===== config.mk =====
export PLATFORM = asap7
export DESIGN_NAME = store_lane_packer_flat
export DESIGN_NICKNAME = d
export VERILOG_FILES = /design/src/rtl/store_lane_packer_pkg.sv /design/src/rtl/store_lane_packer_if.sv /design/src/rtl/store_lane_packer_pack.sv /design/src/rtl/store_lane_packer.sv /design/src/flat_wrapper.sv
export SDC_FILE = /design/constraint.sdc
export NUM_CORES = 1
export LEC_CHECK = 0
export ABC_AREA = 1
export BUFFER_PORTS_ARGS = -buffer_cell BUFx2_ASAP7_75t_R
export CAP_MARGIN = 20
export CORE_ASPECT_RATIO = 1.5
export CORE_MARGIN = 3
export CORE_UTILIZATION = 58
export CORNER = TC
export CTS_BUF_LIST = BUFx16f_ASAP7_75t_R
export DETAILED_ROUTE_END_ITERATION = 6
export PLACE_DENSITY_LB_ADDON = 0.12
export SLEW_MARGIN = 30
export SYNTH_ARGS = -nofsm -noshare
export SYNTH_HDL_FRONTEND = slang
export SYNTH_HIERARCHICAL = 1
export SYNTH_MINIMUM_KEEP_SIZE = 0
export SYNTH_SLANG_ARGS = --single-unit

===== constraint.sdc =====
# times in ps, capacitances in fF
create_clock -name clk -period 280 [get_ports clk]
set_input_delay 42 -clock clk [delete_from_list [all_inputs] [get_ports clk]]
set_output_delay 42 -clock clk [all_outputs]
set_load 5 [all_outputs]

===== src/rtl/store_lane_packer_pkg.sv =====
// Shared store-path types: size encodings, byte-enable constants and the buffered entry format.
package mips_mem_pkg;

  localparam int unsigned MemAddrW = 32;
  localparam int unsigned MemDataW = 32;
  localparam int unsigned MemBeW   = MemDataW / 8;

  typedef enum logic [1:0] {
    SZ_BYTE = 2'b00,
    SZ_HALF = 2'b01,
    SZ_WORD = 2'b10,
    SZ_RSVD = 2'b11
  } size_e;

  localparam logic [MemBeW-1:0] BE_ALL     = 4'b1111;
  localparam logic [MemBeW-1:0] BE_LO_HALF = 4'b0011;
  localparam logic [MemBeW-1:0] BE_HI_HALF = 4'b1100;

  typedef struct packed {
    logic [MemAddrW-1:0] addr;
    logic [MemDataW-1:0] wdata;
    logic [MemBeW-1:0]   be;
  } store_entry_t;

endpackage


===== src/rtl/store_lane_packer_if.sv =====
// Store request / memory write bundle; slave is the packer's view, master the driver's view.
interface store_lane_packer_if #(
  parameter int unsigned ADDR_WIDTH = 32,
  parameter int unsigned DATA_WIDTH = 32,
  parameter int unsigned DEPTH      = 2
);
  localparam int unsigned CntW = $clog2(DEPTH) + 1;

  logic                    flush;
  logic                    in_valid;
  logic                    in_ready;
  logic [ADDR_WIDTH-1:0]   in_addr;
  logic [DATA_WIDTH-1:0]   in_data;
  logic [1:0]              in_size;
  logic                    out_valid;
  logic                    out_ready;
  logic [ADDR_WIDTH-1:0]   out_addr;
  logic [DATA_WIDTH-1:0]   out_wdata;
  logic [DATA_WIDTH/8-1:0] out_be;
  logic [CntW-1:0]         count;
  logic                    misalign_err;
  logic [ADDR_WIDTH-1:0]   bad_addr;

  modport master (
    output flush, in_valid, in_addr, in_data, in_size, out_ready,
    input  in_ready, out_valid, out_addr, out_wdata, out_be, count, misalign_err, bad_addr
  );

  modport slave (
    input  flush, in_valid, in_addr, in_data, in_size, out_ready,
    output in_ready, out_valid, out_addr, out_wdata, out_be, count, misalign_err, bad_addr
  );
endinterface


===== src/rtl/store_lane_packer_pack.sv =====
// Combinational lane packing: replicates store data across lanes and derives byte enables.
module store_lane_pack
  import mips_mem_pkg::*;
(
  input  logic [1:0]          addr_lo,
  input  logic [MemDataW-1:0] data,
  input  size_e               size,
  output logic [MemDataW-1:0] wdata,
  output logic [MemBeW-1:0]   be,
  output logic                misaligned
);

  always_comb begin
    wdata      = data;
    be         = BE_ALL;
    misaligned = 1'b0;
    unique case (size)
      SZ_BYTE: begin
        wdata = {4{data[7:0]}};
        be    = 4'b0001 << addr_lo;
      end
      SZ_HALF: begin
        wdata      = {2{data[15:0]}};
        be         = addr_lo[1] ? BE_HI_HALF : BE_LO_HALF;
        misaligned = addr_lo[0];
      end
      // Reserved size behaves as a word store.
      SZ_WORD, SZ_RSVD: misaligned = (addr_lo != 2'b00);
    endcase
  end

endmodule


===== src/rtl/store_lane_packer.sv =====
// Store buffer between MEM stage and data-memory write port; FIFO of packed writes.
// Optional misaligned-store trap enabled by defining MISALIGN_TRAP_EN.
module store_lane_packer
  import mips_mem_pkg::*;
#(
  parameter int unsigned DATA_WIDTH = MemDataW,
  parameter int unsigned ADDR_WIDTH = MemAddrW,
  parameter int unsigned DEPTH      = 2
) (
  input logic               clk,
  input logic               rst_n,
  store_lane_packer_if.slave bus
);

  localparam int unsigned PtrW = $clog2(DEPTH);
  localparam int unsigned CntW = PtrW + 1;

  store_entry_t          mem_q [DEPTH];
  logic [PtrW-1:0]       wr_ptr_q, rd_ptr_q;
  logic [CntW-1:0]       count_q;
  logic                  err_q;
  logic [ADDR_WIDTH-1:0] bad_addr_q;

  logic [DATA_WIDTH-1:0] pack_wdata;
  logic [MemBeW-1:0]     pack_be;
  logic                  pack_misaligned;
  logic                  accept, push, pop, out_valid;
  store_entry_t          entry_in;

  store_lane_pack u_pack (
    .addr_lo    (bus.in_addr[1:0]),
    .data       (bus.in_data),
    .size       (size_e'(bus.in_size)),
    .wdata      (pack_wdata),
    .be         (pack_be),
    .misaligned (pack_misaligned)
  );

  assign out_valid   = (count_q != '0);
  assign bus.in_ready = (count_q < CntW'(DEPTH)) && !bus.flush;
  assign accept      = bus.in_valid && bus.in_ready;
  assign pop         = out_valid && bus.out_ready;

`ifdef MISALIGN_TRAP_EN
  // Misaligned stores complete the handshake but never reach memory.
  assign push = accept && !pack_misaligned;
`else
  logic unused_misaligned;
  assign unused_misaligned = pack_misaligned;
  assign push = accept;
`endif

  assign entry_in = '{addr: {bus.in_addr[ADDR_WIDTH-1:2], 2'b00}, wdata: pack_wdata, be: pack_be};

  always_ff @(posedge clk or negedge rst_n) begin
    if (!rst_n) begin
      for (int i = 0; i < DEPTH; i++) mem_q[i] <= '0;
      wr_ptr_q <= '0;
      rd_ptr_q <= '0;
      count_q  <= '0;
    end else if (bus.flush) begin
      wr_ptr_q <= '0;
      rd_ptr_q <= '0;
      count_q  <= '0;
    end else begin
      if (push) begin
        mem_q[wr_ptr_q] <= entry_in;
        wr_ptr_q        <= wr_ptr_q + 1'b1;
      end
      if (pop) rd_ptr_q <= rd_ptr_q + 1'b1;
      count_q <= count_q + CntW'(push) - CntW'(pop);
    end
  end

`ifdef MISALIGN_TRAP_EN
  always_ff @(posedge clk or negedge rst_n) begin
    if (!rst_n) begin
      err_q      <= 1'b0;
      bad_addr_q <= '0;
    end else begin
      err_q <= accept && pack_misaligned;
      if (accept && pack_misaligned) bad_addr_q <= bus.in_addr;
    end
  end
`else
  assign err_q      = 1'b0;
  assign bad_addr_q = '0;
`endif

  assign bus.out_valid    = out_valid;
  assign bus.out_addr     = out_valid ? mem_q[rd_ptr_q].addr  : '0;
  assign bus.out_wdata    = out_valid ? mem_q[rd_ptr_q].wdata : '0;
  assign bus.out_be       = out_valid ? mem_q[rd_ptr_q].be    : '0;
  assign bus.count        = count_q;
  assign bus.misalign_err = err_q;
  assign bus.bad_addr     = bad_addr_q;

endmodule


===== src/flat_wrapper.sv =====
// flat-port wrapper written by rule: the top's interface ports become plain ports
module store_lane_packer_flat import mips_mem_pkg::*;
#(
  parameter int unsigned DATA_WIDTH = MemDataW,
  parameter int unsigned ADDR_WIDTH = MemAddrW,
  parameter int unsigned DEPTH      = 2
)
  (clk, rst_n, bus_flush, bus_in_valid, bus_in_addr, bus_in_data, bus_in_size, bus_out_ready, bus_in_ready, bus_out_valid, bus_out_addr, bus_out_wdata, bus_out_be, bus_count, bus_misalign_err, bus_bad_addr);
  store_lane_packer_if #(.ADDR_WIDTH(ADDR_WIDTH), .DATA_WIDTH(DATA_WIDTH), .DEPTH(DEPTH)) bus_i ();
  input logic clk;
  input logic rst_n;
  input wire logic [$bits(bus_i.flush)-1:0] bus_flush;
  input wire logic [$bits(bus_i.in_valid)-1:0] bus_in_valid;
  input wire logic [$bits(bus_i.in_addr)-1:0] bus_in_addr;
  input wire logic [$bits(bus_i.in_data)-1:0] bus_in_data;
  input wire logic [$bits(bus_i.in_size)-1:0] bus_in_size;
  input wire logic [$bits(bus_i.out_ready)-1:0] bus_out_ready;
  output wire logic [$bits(bus_i.in_ready)-1:0] bus_in_ready;
  output wire logic [$bits(bus_i.out_valid)-1:0] bus_out_valid;
  output wire logic [$bits(bus_i.out_addr)-1:0] bus_out_addr;
  output wire logic [$bits(bus_i.out_wdata)-1:0] bus_out_wdata;
  output wire logic [$bits(bus_i.out_be)-1:0] bus_out_be;
  output wire logic [$bits(bus_i.count)-1:0] bus_count;
  output wire logic [$bits(bus_i.misalign_err)-1:0] bus_misalign_err;
  output wire logic [$bits(bus_i.bad_addr)-1:0] bus_bad_addr;
  assign bus_i.flush = bus_flush;
  assign bus_i.in_valid = bus_in_valid;
  assign bus_i.in_addr = bus_in_addr;
  assign bus_i.in_data = bus_in_data;
  assign bus_i.in_size = bus_in_size;
  assign bus_i.out_ready = bus_out_ready;
  assign bus_in_ready = bus_i.in_ready;
  assign bus_out_valid = bus_i.out_valid;
  assign bus_out_addr = bus_i.out_addr;
  assign bus_out_wdata = bus_i.out_wdata;
  assign bus_out_be = bus_i.out_be;
  assign bus_count = bus_i.count;
  assign bus_misalign_err = bus_i.misalign_err;
  assign bus_bad_addr = bus_i.bad_addr;
  store_lane_packer #(.DATA_WIDTH(DATA_WIDTH), .ADDR_WIDTH(ADDR_WIDTH), .DEPTH(DEPTH)) u_core (.clk(clk), .rst_n(rst_n), .bus(bus_i));
endmodule

# Word level (Yosys, flattened, before mapping)
# Cells that the tools add are included.
[classes]
add_sub_neg = 4
mul = 0
n_div = 0
bitwise = 3
n_shift = 1
mux = 17
order_cmp = 4
n_eq_ne = 1
n_reduce_logical = 10
[op_table]
columns = ["cell", "count"]
rows = [
  ["$mux W68", 4],
  ["$bwmux W136", 1],
  ["$demux W68 S1", 1],
  ["$mux W32", 2],
  ["$pmux W32 S2", 1],
  ["$mux W4", 2],
  ["$pmux W4 S2", 1],
  ["$reduce_bool A2 Y1", 3],
  ["$ge A2 B2 Y1 const B", 2],
  ["$logic_and A1 B1 Y1", 4],
  ["$mux W1", 4],
  ["$not A1 Y2", 2],
  ["$shl A1 B2 Y4 const A", 1],
  ["$add A1 B1 Y1 const B", 2],
  ["$add A2 B1 Y2", 1],
  ["$eq A2 B1 Y1 const B", 1],
  ["$logic_not A2 Y1", 1],
  ["$lt A2 B1 Y1 const B", 1],
  ["$lt A2 B2 Y1 const B", 1],
  ["$mux W2", 1],
  ["$reduce_and A2 Y1", 1],
  ["$sub A2 B1 Y2", 1],
  ["$logic_not A1 Y1", 1],
  ["$not A1 Y1", 1],
]
[word_totals]
wordCells = 49
latchBits = 0
mem_bits_rw = 0
rom_bits = 0
out_inout_bits = 105
mem_count = 0
regBits = 140

# Logic depth before layout (Yosys ltp)
# Gate-level depths: netlist of run 1.
[depth]
word_depth = 6
ltp_mapped = 7
ltp_nobuf = 6

# Hierarchy
# Netlist of run 1, hierarchy kept.
[modules_own_cells]
columns = ["module", "area_per_inst_um2", "cells_each", "instances"]
rows = [
  ["store_lane_packer", 121.816, 928, 1],
  ["store_lane_pack", 8.427, 94, 1],
]

# Worst setup path before layout of run 1
# OpenSTA, ideal clock, no wires.
[synth_path]
kind = "register to output"
startpoint = "reg u_core.count_q[1] (netlist: u_core/bus.count[1])"
endpoint = "out bus_out_addr[10]"
n_path_buf = 3
required_time_ps = 238.0
setup_slack_ps = 0.4
stages_incl_launch_ff = 7
t_arrival_ps = 237.6
cell_sequence = "DFFASRHQNx1 > BUFx3 > NAND2x1 > BUFx2 > BUFx3 > OA21x2 > OA21x2"
[synth_between]
elab_chain_cells = 2
[synth_lines]
columns = ["element", "line_no", "source"]
rows = [
  ["start: declaration", "store_lane_packer.sv:20", "logic [CntW-1:0] count_q;"],
  ["start signal: assignment", "store_lane_packer.sv:71", "count_q <= count_q + CntW'(push) - CntW'(pop);"],
  ["$reduce_bool A2 Y1", "store_lane_packer.sv:39", "assign out_valid = (count_q != '0);"],
  ["via bus_out_valid", "flat_wrapper.sv:19", "output wire logic [$bits(bus_i.out_valid)-1:0] bus_out_valid;"],
  ["$mux W32", "store_lane_packer.sv:91", "assign bus.out_addr = out_valid ? mem_q[rd_ptr_q].addr : '0;"],
  ["end: declaration", "flat_wrapper.sv:20", "output wire logic [$bits(bus_i.out_addr)-1:0] bus_out_addr;"],
]
# The timed path passes the listed nets, and every way through them passes these cells.

# Worst setup path after layout of run 1
[layout_path]
startpoint = "reg u_core.count_q[1] (netlist: u_core/bus.count[1])"
endpoint = "out bus_out_wdata[4]"
[layout_between]
elab_chain_cells = 2
[layout_lines]
columns = ["element", "line_no", "source"]
rows = [
  ["$reduce_bool A2 Y1", "store_lane_packer.sv:39", ""],
  ["$mux W32", "store_lane_packer.sv:92", "assign bus.out_wdata = out_valid ? mem_q[rd_ptr_q].wdata : '0;"],
  ["end: declaration", "flat_wrapper.sv:21", "output wire logic [$bits(bus_i.out_wdata)-1:0] bus_out_wdata;"],
]
# Every way passes these cells.

==> results of run 1 <==
[cell usage in the layout, fill, tap and decap left out, types with 4 or more instances in the layout]
| cell | n |
|---|---|
| AO21x1 | 13 |
| BUFx16f | 18 |
| TIEHIx1 | 136 |
| NOR3x1 | 67 |
| AOI21x1 | 12 |
| BUFx6f | 69 |
| OA21x2 | 132 |
| BUFx3 | 7 |
| INVx2 | 9 |
| OAI21x1 | 144 |
| NOR2x1 | 135 |
| DFFASRHQNx1 | 136 |
| BUFx10 | 4 |
| TIELOx1 | 35 |
| AND2x2 | 16 |
| NAND2x1 | 27 |
| INVx1 | 220 |
| BUFx2 | 86 |
[per-stage QoR]
stage	area [um^2]	total power, mW	utilization, %
floorplan	137	1.36	-
finish	158	2.17	71.4
detailed placement	147	1.47	66.5
global placement	147	1.46	66.5
CTS	156	2.16	70.4
global route	158	2.24	71.4
[sequential cells by signal, indices dropped and copies added, names as in the netlist]
signal	flops
u_core/rd_ptr_q	1
u_core/bus.count	2
u_core/mem_q	132
u_core/wr_ptr_q	1
[critical path: cells and delay by family (launching register included)]
kind                   cells  cell delay, ps
buffers and inverters      2              49
flip-flops                 1              67
AND/OR/NAND/NOR            1              32
AO/OA/AOI/OAI              2              52
[worst min path at each step]
| stage | endpoint | from | cells past startpoint |
|---|---|---|---|
| floorplan | u_core/bus.count[0] | rst_n | 0 |
| global placement | u_core/bus.count[0] | bus_flush | 2 |
| detailed placement | u_core/bus.count[0] | bus_flush | 2 |
| CTS | u_core/mem_q[108] | bus_in_addr[4] | 3 |
| global route | u_core/mem_q[120] | bus_in_addr[16] | 3 |
| finish | u_core/mem_q[110] | rst_n | 1 |
[metal layers]
| metal | track usage [%] | wire, um |
|---|---|---|
| M7 | 0 | 0 |
| M6 | 0 | 0 |
| M5 | 2.71 | 129 |
| M4 | 5.02 | 439 |
| M3 | 17.4 | 1550 |
| M2 | 16.0 | 987 |
[area by class of cell]
| cell class | count | area [um^2] |
|---|---|---|
| Tap cell | 134 | 3.91 |
| Multi-Input combinational cell | 553 | 60.3 |
| Sequential cell | 136 | 51.6 |
| Tie cell | 171 | 7.48 |
| Timing Repair Buffer | 170 | 18.6 |
| Clock inverter | 13 | 0.671 |
| Clock buffer | 17 | 5.45 |
| Fill cell | 1246 | 63.2 |
| Inverter | 218 | 9.62 |
[repair_timing]
item | CTS | global route
endpoints found under the setup margin | 66 | 67
endpoints found under the hold margin | 1 | 0
hold buffers | 1 | 0
pin swaps | 1 | 1
resized for setup | 91 | 81
gates cloned | 1 | 0
[power by group]
| group | leakage (nW) | total (mW) | switching, mW | internal (mW) |
|---|---|---|---|---|
| Combinational | 85.7 | 0.735 | 0.471 | 0.264 |
| Clock | 9.21 | 0.672 | 0.250 | 0.422 |
| Sequential | 24.1 | 0.761 | 0.0446 | 0.716 |
| Total | 119 | 2.17 | 0.766 | 1.40 |
==> parameters.txt, run 1 <==
Parameter                              Value

Worst setup path
  Top cell by count, worst path    OA21x2
  Maximum single-stage delay on the critical path    between 60 and 70 ps
  Critical path capture point    bus_out_wdata[4]
  Critical-path cell list    NAND2x2 -> BUFx16f -> OA21x2 -> OA21x2 -> BUFx6f
  Crit. End Element    primary output
  Setup slack, reg-to-reg    -1 ps
  Worst setup startpoint    u_core/bus.count[1]
  WS Path Type    register to primary output
  Nature of the critical path startpoint    register
  Largest fanout of any net on the critical path    28
  Slowest cell on the critical path    DFFASRHQNx1
  Data required time of the worst path    around 240 ps
  Worst reg2reg path depth    6
  Startpoint of the most critical register-to-register path    u_core/bus.count[1]
  RR Endpoint    u_core/mem_q[135]
  Worst path arrival time    274 ps

Global route
  Global-route wire length before repair    4680 um
  Number of global-route vias before repair    about 8500
  Congestion Overflow GR    0
  Largest net degree at the start of global routing    47
  Global-route total usage across every layer    approximately 8.4%

STA
  Final setup fails    70
  Part of the cycle the worst path needs    113%
  Fin. Hold Viols    0
  Post-route minimum period    ~320 ps
  Hold slack final    ~3.5 ps
  Max-slew violation count    0
  Slew of the pin with the lowest slew margin    approximately 120 ps
  Setup repair after global routing missed its margin    true
  Clock skew    4.82 ps
  Fmax    between 3000 and 4000 MHz
  Fin worst setup slack    -35.6 ps
  Sum Neg Setup Slack    -1941 ps
  Relative slew slack    roughly 60%

Cells and area
  Nets    1338
  Final std cells w/o fill    around 1400
  Fraction of final layout cells sized beyond drive strength 1    ~27%
  Area added between synthesis and finish    21.1%
  Antenna cell count    0

Routing
  Number of vias per cell    between 6 and 7
  DR pass1 iterations    4
  Via total after detailed routing    between 9000 and 10000
  Antenna Violating Nets Remaining    0
  Average routed wire per standard cell    between 2 and 2.5 um
  Post-route DRC    0
  Number of violations reported at the end of detailed-routing iteration 0    approximately 120
  Wire length after detailed routing    3110 um

Power and ir drop
  Power per cell area    ~14000 nW/um^2
  Worst ir drop on vdd    around 4.4 mV
  Static Leakage    119 nW

Logic synthesis
  Number of warning messages in the yosys log    34
  Area of the mapped netlist    around 130 um^2
  Syn Area/Cell    approximately 0.13 um^2
  Synthesized instance count    just over 1000

Die
  Area of the core    221 um^2
  Die height    roughly 24 um
  IO Pins    between 150 and 200
  Die width    approximately 18 um
  Floorplan row count    67
  Starting density of the core    58.9%
  Die footprint    444 um^2

Clock network
  CTS H-tree lvls    4
  TritonCTS clock tree    built
  Number of setup buffers added after CTS    0
  Clock Sink Count    around 140
  Clock transition at the registers of the reported paths    roughly 11 ps
  Clock latency on the worst-skew pair    around 59 ps
  Max clock buf depth    2
  Buffer cell driving the clock tree root    BUFx16f
  Number of buffers created by CTS    17

Place
  Count of port buffers added during placement    140
  Worst slack, placed    16.5 ps
  Final weighted congestion in routability-driven placement    around 0.55
  Detailed placement HPWL    2240 um
  Total instance count after detailed placement    approximately 1400

Status
  Result of the run    complete, but fails checks
  Violations in the final reports    negative setup slack

Min path
  Class of the most critical hold timing path    input pin to asynchronous set/reset pin

Flow run
  Max-capacitance violation count    0
(Power assumes the default switching activity.)
==> inputs of run 2 (changes only) <==
--- a/config.mk
+++ b/config.mk
@@ -15,6 +15,7 @@
 export CTS_BUF_LIST = BUFx16f_ASAP7_75t_R
 export DETAILED_ROUTE_END_ITERATION = 6
 export PLACE_DENSITY_LB_ADDON = 0.12
+export SETUP_SLACK_MARGIN = 30.0
 export SLEW_MARGIN = 30
 export SYNTH_ARGS = -nofsm -noshare
 export SYNTH_HDL_FRONTEND = slang
==> run 2 against run 1 <==
The run still ends with negative setup slack unresolved. Total power rose by 9.8%. Clock skew increased by 2.5 ps. Final cell count is 4.7% higher. Clock-buffer cell count did not move. Global-route usage up 1.0 points. Sequential power barely moved. Non-clock buffer count increased by 64. Routed wire length up 18%. Via count is 7.0% higher. Critical path depth decreased by 1. First-iteration DRC count up 49%. Critical path type unchanged. Largest cell class unchanged.
==> parameters.txt, run 2 (synthesis gave the netlist of run 1 again) <==
Parameter                              Value

Status
  Result of the run    complete, but fails checks
  Violations in the final reports    negative setup slack

Clock network
  CTS H-tree lvls    4 (unchanged)
  Clock transition at the registers of the reported paths    12 ps (about the same)
  TritonCTS clock tree    built
  Clock Sink Count    136 (unchanged)
  Clock latency on the worst-skew pair    61 ps (+2 ps)
  Number of buffers created by CTS    17 (unchanged)
  Max clock buf depth    2 (unchanged)
  Buffer cell driving the clock tree root    BUFx16f

Die
  Area of the core    221 um^2 (unchanged)
  Die height    24.3 um (unchanged)
  Die footprint    444 um^2 (unchanged)
  IO Pins    176 (unchanged)
  Die width    18.2 um (unchanged)
  Starting density of the core    58.9% (unchanged)
  Floorplan row count    67 (unchanged)

STA
  Fin worst setup slack    -80.5 ps (-44.9 ps)
  Hold slack final    5.06 ps (+1.54 ps)
  Sum Neg Setup Slack    -3770 ps (-1828 ps)
  Max-slew violation count    0 (unchanged)
  Final setup fails    88 (+26%)
  Setup repair after global routing missed its margin    true
  Fmax    2770 MHz (-12%)
  Slew of the pin with the lowest slew margin    177 ps (+52.1 ps)
  Part of the cycle the worst path needs    129% (+16 points)
  Fin. Hold Viols    0 (unchanged)
  Post-route minimum period    361 ps (+44.9 ps)
  Relative slew slack    44.8% (-16 points)
  Clock skew    7.27 ps (+2.46 ps)

Routing
  Wire length after detailed routing    3660 um (+18%)
  Post-route DRC    0 (unchanged)
  Number of vias per cell    6.57 (+2.2%)
  Number of violations reported at the end of detailed-routing iteration 0    173 (+49%)
  Average routed wire per standard cell    2.48 um (+13%)
  Antenna Violating Nets Remaining    0 (unchanged)
  Via total after detailed routing    9711 (+7.0%)
  DR pass1 iterations    4 (unchanged)

Worst setup path
  Nature of the critical path startpoint    register
  Largest fanout of any net on the critical path    68 (+140%)
  Data required time of the worst path    238 ps (about the same)
  Crit. End Element    primary output
  Worst path arrival time    319 ps (+45 ps)
  WS Path Type    register to primary output

Power and ir drop
  Static Leakage    156 nW (+31%)
  Power per cell area    13200 nW/um^2 (-4.1%)
  Worst ir drop on vdd    5.55 mV (+25%)

Global route
  Congestion Overflow GR    0 (unchanged)
  Global-route total usage across every layer    9.47% (+1.0 points)
  Global-route wire length before repair    5180 um (+11%)
  Largest net degree at the start of global routing    69 (+47%)
  Number of global-route vias before repair    8936 (+5.0%)

Cells and area
  Antenna cell count    0 (unchanged)
  Fillers    935 (-25%)
  Sequential cell area    51.6 um^2 (unchanged)
  Leading cell type in the layout, fill and taps excluded    INVx1
  Area added between synthesis and finish    38.7%
  Fraction of final layout cells sized beyond drive strength 1    38.8% (+11 points)
  Area used by multi-input combinational logic    68.4 um^2 (+13%)
  Most frequent cells in the layout    INVx1, OAI21x1, DFFASRHQNx1, TIEHIx1, OA21x2
  Final Core Density    81.7% (+10 points)
  Number of flip-flops under the largest register name    132 (unchanged)
  Nets    1402 (+4.8%)
  Register name with the most flops    u_core/mem_q

Place
  Detailed placement HPWL    2190 um (-2.2%)
  Count of port buffers added during placement    140 (unchanged)
  Final weighted congestion in routability-driven placement    0.540 (-1.0%)

Min path
  Class of the most critical hold timing path    input pin to register

Flow run
  Max-capacitance violation count    0 (unchanged)
run 2: changes by cell type in the layout (fill, tap and decap cells not counted), sizes merged:
| cell | change |
|---|---|
| INV | +2 |
| BUF | +64 |
run 2: report_power, final:
group / internal, mW / switching, mW / total (mW)
Clock: 0.431 / 0.276 / 0.708
Combinational: 0.362 / 0.551 / 0.913
Sequential: 0.716 / 0.0442 / 0.760
run 2: through the flow:
| step | instance area (um^2) | instances | setup slack, ps | power, mW |
|---|---|---|---|---|
| 3_3_place_gp | 147 | 1376 | 23.0 | 1.46 |
| 6_report | 180 | 1478 | -80.5 | 2.38 |
| 2_1_floorplan | 138 | 1190 | 31.9 | 1.36 |
| 3_5_place_dp | 147 | 1376 | 23.1 | 1.47 |
| 4_1_cts | 171 | 1457 | -38.3 | 2.31 |
| 5_1_grt | 180 | 1478 | -80.9 | 2.45 |
run 2: critical path, cell delays in order, from the launching register on:
cell and delay (ps):
DFFASRHQNx1 66, BUFx12 38, OA21x2 49, OA21x2 22, BUFx2 27
run 2: area by class of cell:
class	instances	area share, %
clock buffer	17	3.02
clock inverter	15	0.590
inverter	218	5.37
multi-input combinational	553	37.9
sequential	136	28.6
tap	134	2.17
tie	171	4.15
timing repair buffer	234	18.2
run 2: worst paths after layout:
kind	from	endpoint	slack, ps	depth (start not counted)
max in group asynchronous	rst_n	u_core/mem_q[126]	166	3
max reg2reg	u_core/bus.count[1]	u_core/mem_q[126]	-8	9
min in group asynchronous	rst_n	u_core/mem_q[106]	10	2
min	bus_in_addr[28]	u_core/mem_q[132]	5	3
min reg2reg	u_core/mem_q[70]	u_core/mem_q[70]	65	3
max	u_core/rd_ptr_q	bus_out_addr[3]	-81	4
run 2: repair_timing:
| item | CTS | global route |
|---|---|---|
| setup endpoints to repair | 159 | 204 |
| gates resized for setup | 229 | 126 |
| hold endpoints to repair | 29 | 0 |
| pin swaps | 11 | 33 |
| gates cloned | 29 | 8 |
| setup buffers | 15 | 13 |
| hold buffers | 5 | 0 |
run 2: layer usage:
metal / vias to the layer above / wire length [um] / track usage, %
M2: 5434 / 1110 / 18.6
M6: 0 / 0 / 0
M4: 92 / 542 / 5.62
M1: 3532 / - / -
M7: - / 0 / 0
M5: 0 / 124 / 2.57
M3: 653 / 1890 / 19.5
==> inputs of run 3 (changes only) <==
--- a/config.mk
+++ b/config.mk
@@ -5,15 +5,15 @@
 export SDC_FILE = /design/constraint.sdc
 export NUM_CORES = 1
 export LEC_CHECK = 0
-export ABC_AREA = 1
 export BUFFER_PORTS_ARGS = -buffer_cell BUFx2_ASAP7_75t_R
 export CAP_MARGIN = 20
 export CORE_ASPECT_RATIO = 1.5
 export CORE_MARGIN = 3
-export CORE_UTILIZATION = 58
+export CORE_UTILIZATION = 57
 export CORNER = TC
 export CTS_BUF_LIST = BUFx16f_ASAP7_75t_R
 export DETAILED_ROUTE_END_ITERATION = 6
+export GPL_TIMING_DRIVEN = 0
 export PLACE_DENSITY_LB_ADDON = 0.12
 export SETUP_SLACK_MARGIN = 30.0
 export SLEW_MARGIN = 30
==> run 3 against run 2 <==
The flow still finishes with violations (negative setup slack). Register-to-register slack improved by 18 ps. Global-route usage rose by 0.24 points. Critical path depth rose by 1. Fmax rose by 17%. Via count rose by 2.5%. Area after synthesis fell by 8.9%. Worst hold slack improved by 6.4 ps.
==> parameters.txt, run 3 <==
Parameter                              Value

Die
  IO Pins    176 (unchanged)
  Die footprint    420 um^2 (-5.3%)
  Die width    17.8 um (-2.5%)
  Starting density of the core    58.5% (-0.42 points)
  Area of the core    202 um^2 (-8.3%)
  Floorplan row count    64 (-4.5%)
  Die height    23.7 um (-2.8%)

Clock network
  Clock Sink Count    136 (unchanged)
  TritonCTS clock tree    built
  Max clock buf depth    2 (unchanged)
  Clock latency on the worst-skew pair    60 ps (about the same)
  Buffer cell driving the clock tree root    BUFx16f
  Clock transition at the registers of the reported paths    11 ps (about the same)
  Number of buffers created by CTS    17 (unchanged)
  CTS H-tree lvls    4 (unchanged)

Worst setup path
  Worst path arrival time    267 ps (-52 ps)
  WS Path Type    register to primary output
  Critical path buffers and inverters    3 (+1)
  RR Endpoint    u_core/mem_q[109]
  Setup slack, reg-to-reg    11 ps (+18 ps)
  Nature of the critical path startpoint    register
  Crit. End Element    primary output
  Largest delay share family, worst path    buffers and inverters
  Critical path capture point    bus_out_wdata[7]
  Levels on crit path    5 (+1)
  Worst setup startpoint    u_core/rd_ptr_q
  Data required time of the worst path    238 ps (about the same)
  Maximum single-stage delay on the critical path    59 ps (-7 ps)
  Startpoint of the most critical register-to-register path    u_core/bus.count[1]
  Worst reg2reg path depth    7 (-2)
  Largest fanout of any net on the critical path    10 (-85%)
  Critical-path cell list    BUFx6f -> BUFx4f -> NAND2x1 -> OA211x2 -> BUFx3
  Slowest cell on the critical path    DFFASRHQNx1

Global route
  Congestion Overflow GR    0 (unchanged)
  Largest net degree at the start of global routing    61 (-12%)
  Number of global-route vias before repair    8748 (-2.1%)
  Global-route total usage across every layer    9.71% (+0.24 points)
  Global-route wire length before repair    5100 um (-1.6%)

Place
  Detailed placement HPWL    2670 um (+22%)
  Final weighted congestion in routability-driven placement    0.584 (+8.1%)
  Count of port buffers added during placement    139 (-0.71%)
  Area after DPL    141 um^2 (-4.3%)

Cells and area
  Antenna cell count    0 (unchanged)
  Most frequent cells in the layout    BUFx2, DFFASRHQNx1, TIEHIx1
  Number of flip-flops under the largest register name    132 (unchanged)
  Register name with the most flops    u_core/mem_q
  Fraction of final layout cells sized beyond drive strength 1    45.4% (+6.5 points)
  Leading cell type in the layout, fill and taps excluded    BUFx2
  Post-route standard cell area excluding fillers    161 um^2 (-11%)
  Area added between synthesis and finish    36.0%
  Nets    1336 (-4.7%)

Routing
  Post-route DRC    0 (unchanged)
  Via total after detailed routing    9951 (+2.5%)
  Number of vias per cell    7.08 (+7.7%)
  Antenna Violating Nets Remaining    0 (unchanged)
  Number of violations reported at the end of detailed-routing iteration 0    313 (+81%)
  Average routed wire per standard cell    2.59 um (+4.5%)
  DR pass1 iterations    4 (unchanged)
  Wire length after detailed routing    3640 um (-0.63%)

STA
  Fin. Hold Viols    0 (unchanged)
  Clock skew    6.53 ps (-0.744 ps)
  Fmax    3240 MHz (+17%)
  Fin worst setup slack    -28.8 ps (+51.8 ps)
  Final setup fails    67 (-24%)
  Slew of the pin with the lowest slew margin    141 ps (-36.0 ps)
  Max-slew violation count    0 (unchanged)
  Hold slack final    11.5 ps (+6.45 ps)
  Post-route minimum period    309 ps (-51.8 ps)
  Setup repair after global routing missed its margin    true
  Relative slew slack    56.1% (+11 points)
  Part of the cycle the worst path needs    110% (-18 points)

Status
  Result of the run    complete, but fails checks
  Violations in the final reports    negative setup slack

Logic synthesis
  Area of the mapped netlist    118 um^2 (-8.9%)
  Synthesized instance count    892 (-13%)
  Number of warning messages in the yosys log    34 (unchanged)
  Syn Area/Cell    0.133 um^2 (+4.2%)

Power and ir drop
  Static Leakage    146 nW (-6.6%)
  Fraction of power spent switching nets    32.2% (-4.4 points)
  Flop pwr share    35.0% (+3.1 points)
  Logic pwr share    34.2% (-4.1 points)
  Part of the total power dissipated in the clock network    30.8% (+1.1 points)
  Power per cell area    14300 nW/um^2 (+8.5%)
  Worst ir drop on vdd    6.15 mV (+11%)
  Switching Power    744 uW (-15%)
  Total Power    2.31 mW (-3.1%)
  Int Power    1.56 mW (+3.6%)

Min path
  Class of the most critical hold timing path    input pin to asynchronous set/reset pin

Flow run
  Max-capacitance violation count    0 (unchanged)
-- run 3: how the worst min path moves through the flow --
| stage | from | endpoint | slack [ps] | cells after the start |
|---|---|---|---|---|
| after CTS | rst_n | u_core/mem_q[44] | 8 | 3 |
| after detailed placement | rst_n | u_core/mem_q[43] | 44 | 1 |
| final | rst_n | u_core/mem_q[44] | 12 | 3 |
| after global routing | rst_n | u_core/mem_q[112] | 13 | 3 |
| after floorplan | rst_n | u_core/bus.count[0] | 21 | 0 |
| after global placement | u_core/mem_q[86] | u_core/mem_q[86] | 59 | 1 |
-- run 3: final cells by class --
| type | instances | area [um^2] |
|---|---|---|
| sequential | 136 | 51.6 |
| multi-input combinational | 487 | 49.5 |
| fill | 943 | 41.3 |
| timing repair buffer | 185 | 21.4 |
| buffer | 128 | 14.8 |
| tie | 171 | 7.48 |
| inverter | 139 | 6.17 |
| clock buffer | 17 | 5.45 |
| tap | 128 | 3.73 |
| clock inverter | 15 | 1.11 |
-- run 3: stage by stage --
stage          setup WS (ps)  std cells  utilization [%]  setup TNS [ps]
2_1_floorplan           28.5       1061                -               0
3_3_place_gp           -16.2       1328             69.0            -596
3_5_place_dp           -16.0       1330             69.5            -154
4_1_cts                -23.6       1373             75.9           -1357
5_1_grt                -37.5       1406             79.6           -1966
6_report               -28.8       1406             79.6           -1410
-- run 3: repair_timing --
action | in CTS | in global routing
resized for setup | 198 | 123
setup buffers | 9 | 17
hold buffers | 2 | 0
endpoints found under the setup margin | 133 | 159
endpoints found under the hold margin | 30 | 0
pin swaps | 7 | 72
cloned | 0 | 16
-- run 3: power by group through the flow --
| stage | Sequential, mW | Clock, mW | Combinational [mW] |
|---|---|---|---|
| after global routing | 0.814 | 0.731 | 0.821 |
| after global placement | 0.814 | 0 | 0.672 |
| after CTS | 0.806 | 0.709 | 0.738 |
| after floorplan | 0.806 | 0 | 0.548 |
| final | 0.807 | 0.710 | 0.790 |
| after detailed placement | 0.815 | 0 | 0.682 |
-- run 3: metal layers --
metal / vias up / share of wire (%) / wire length, um / track usage [%]
M4: 110 / 16 / 593 / 5.63
M1: 3576 / - / - / -
M3: 922 / 49 / 1790 / 19.8
M2: 5333 / 30 / 1090 / 18.9
M7: - / 0.082 / 3 / 0
M5: 6 / 4.3 / 155 / 3.11
M6: 4 / 0.055 / 2 / 0
-- run 3: worst min-delay path: cells and delay by family --
family | cells | cell delay [ps]
buffers and inverters | 3 | 54
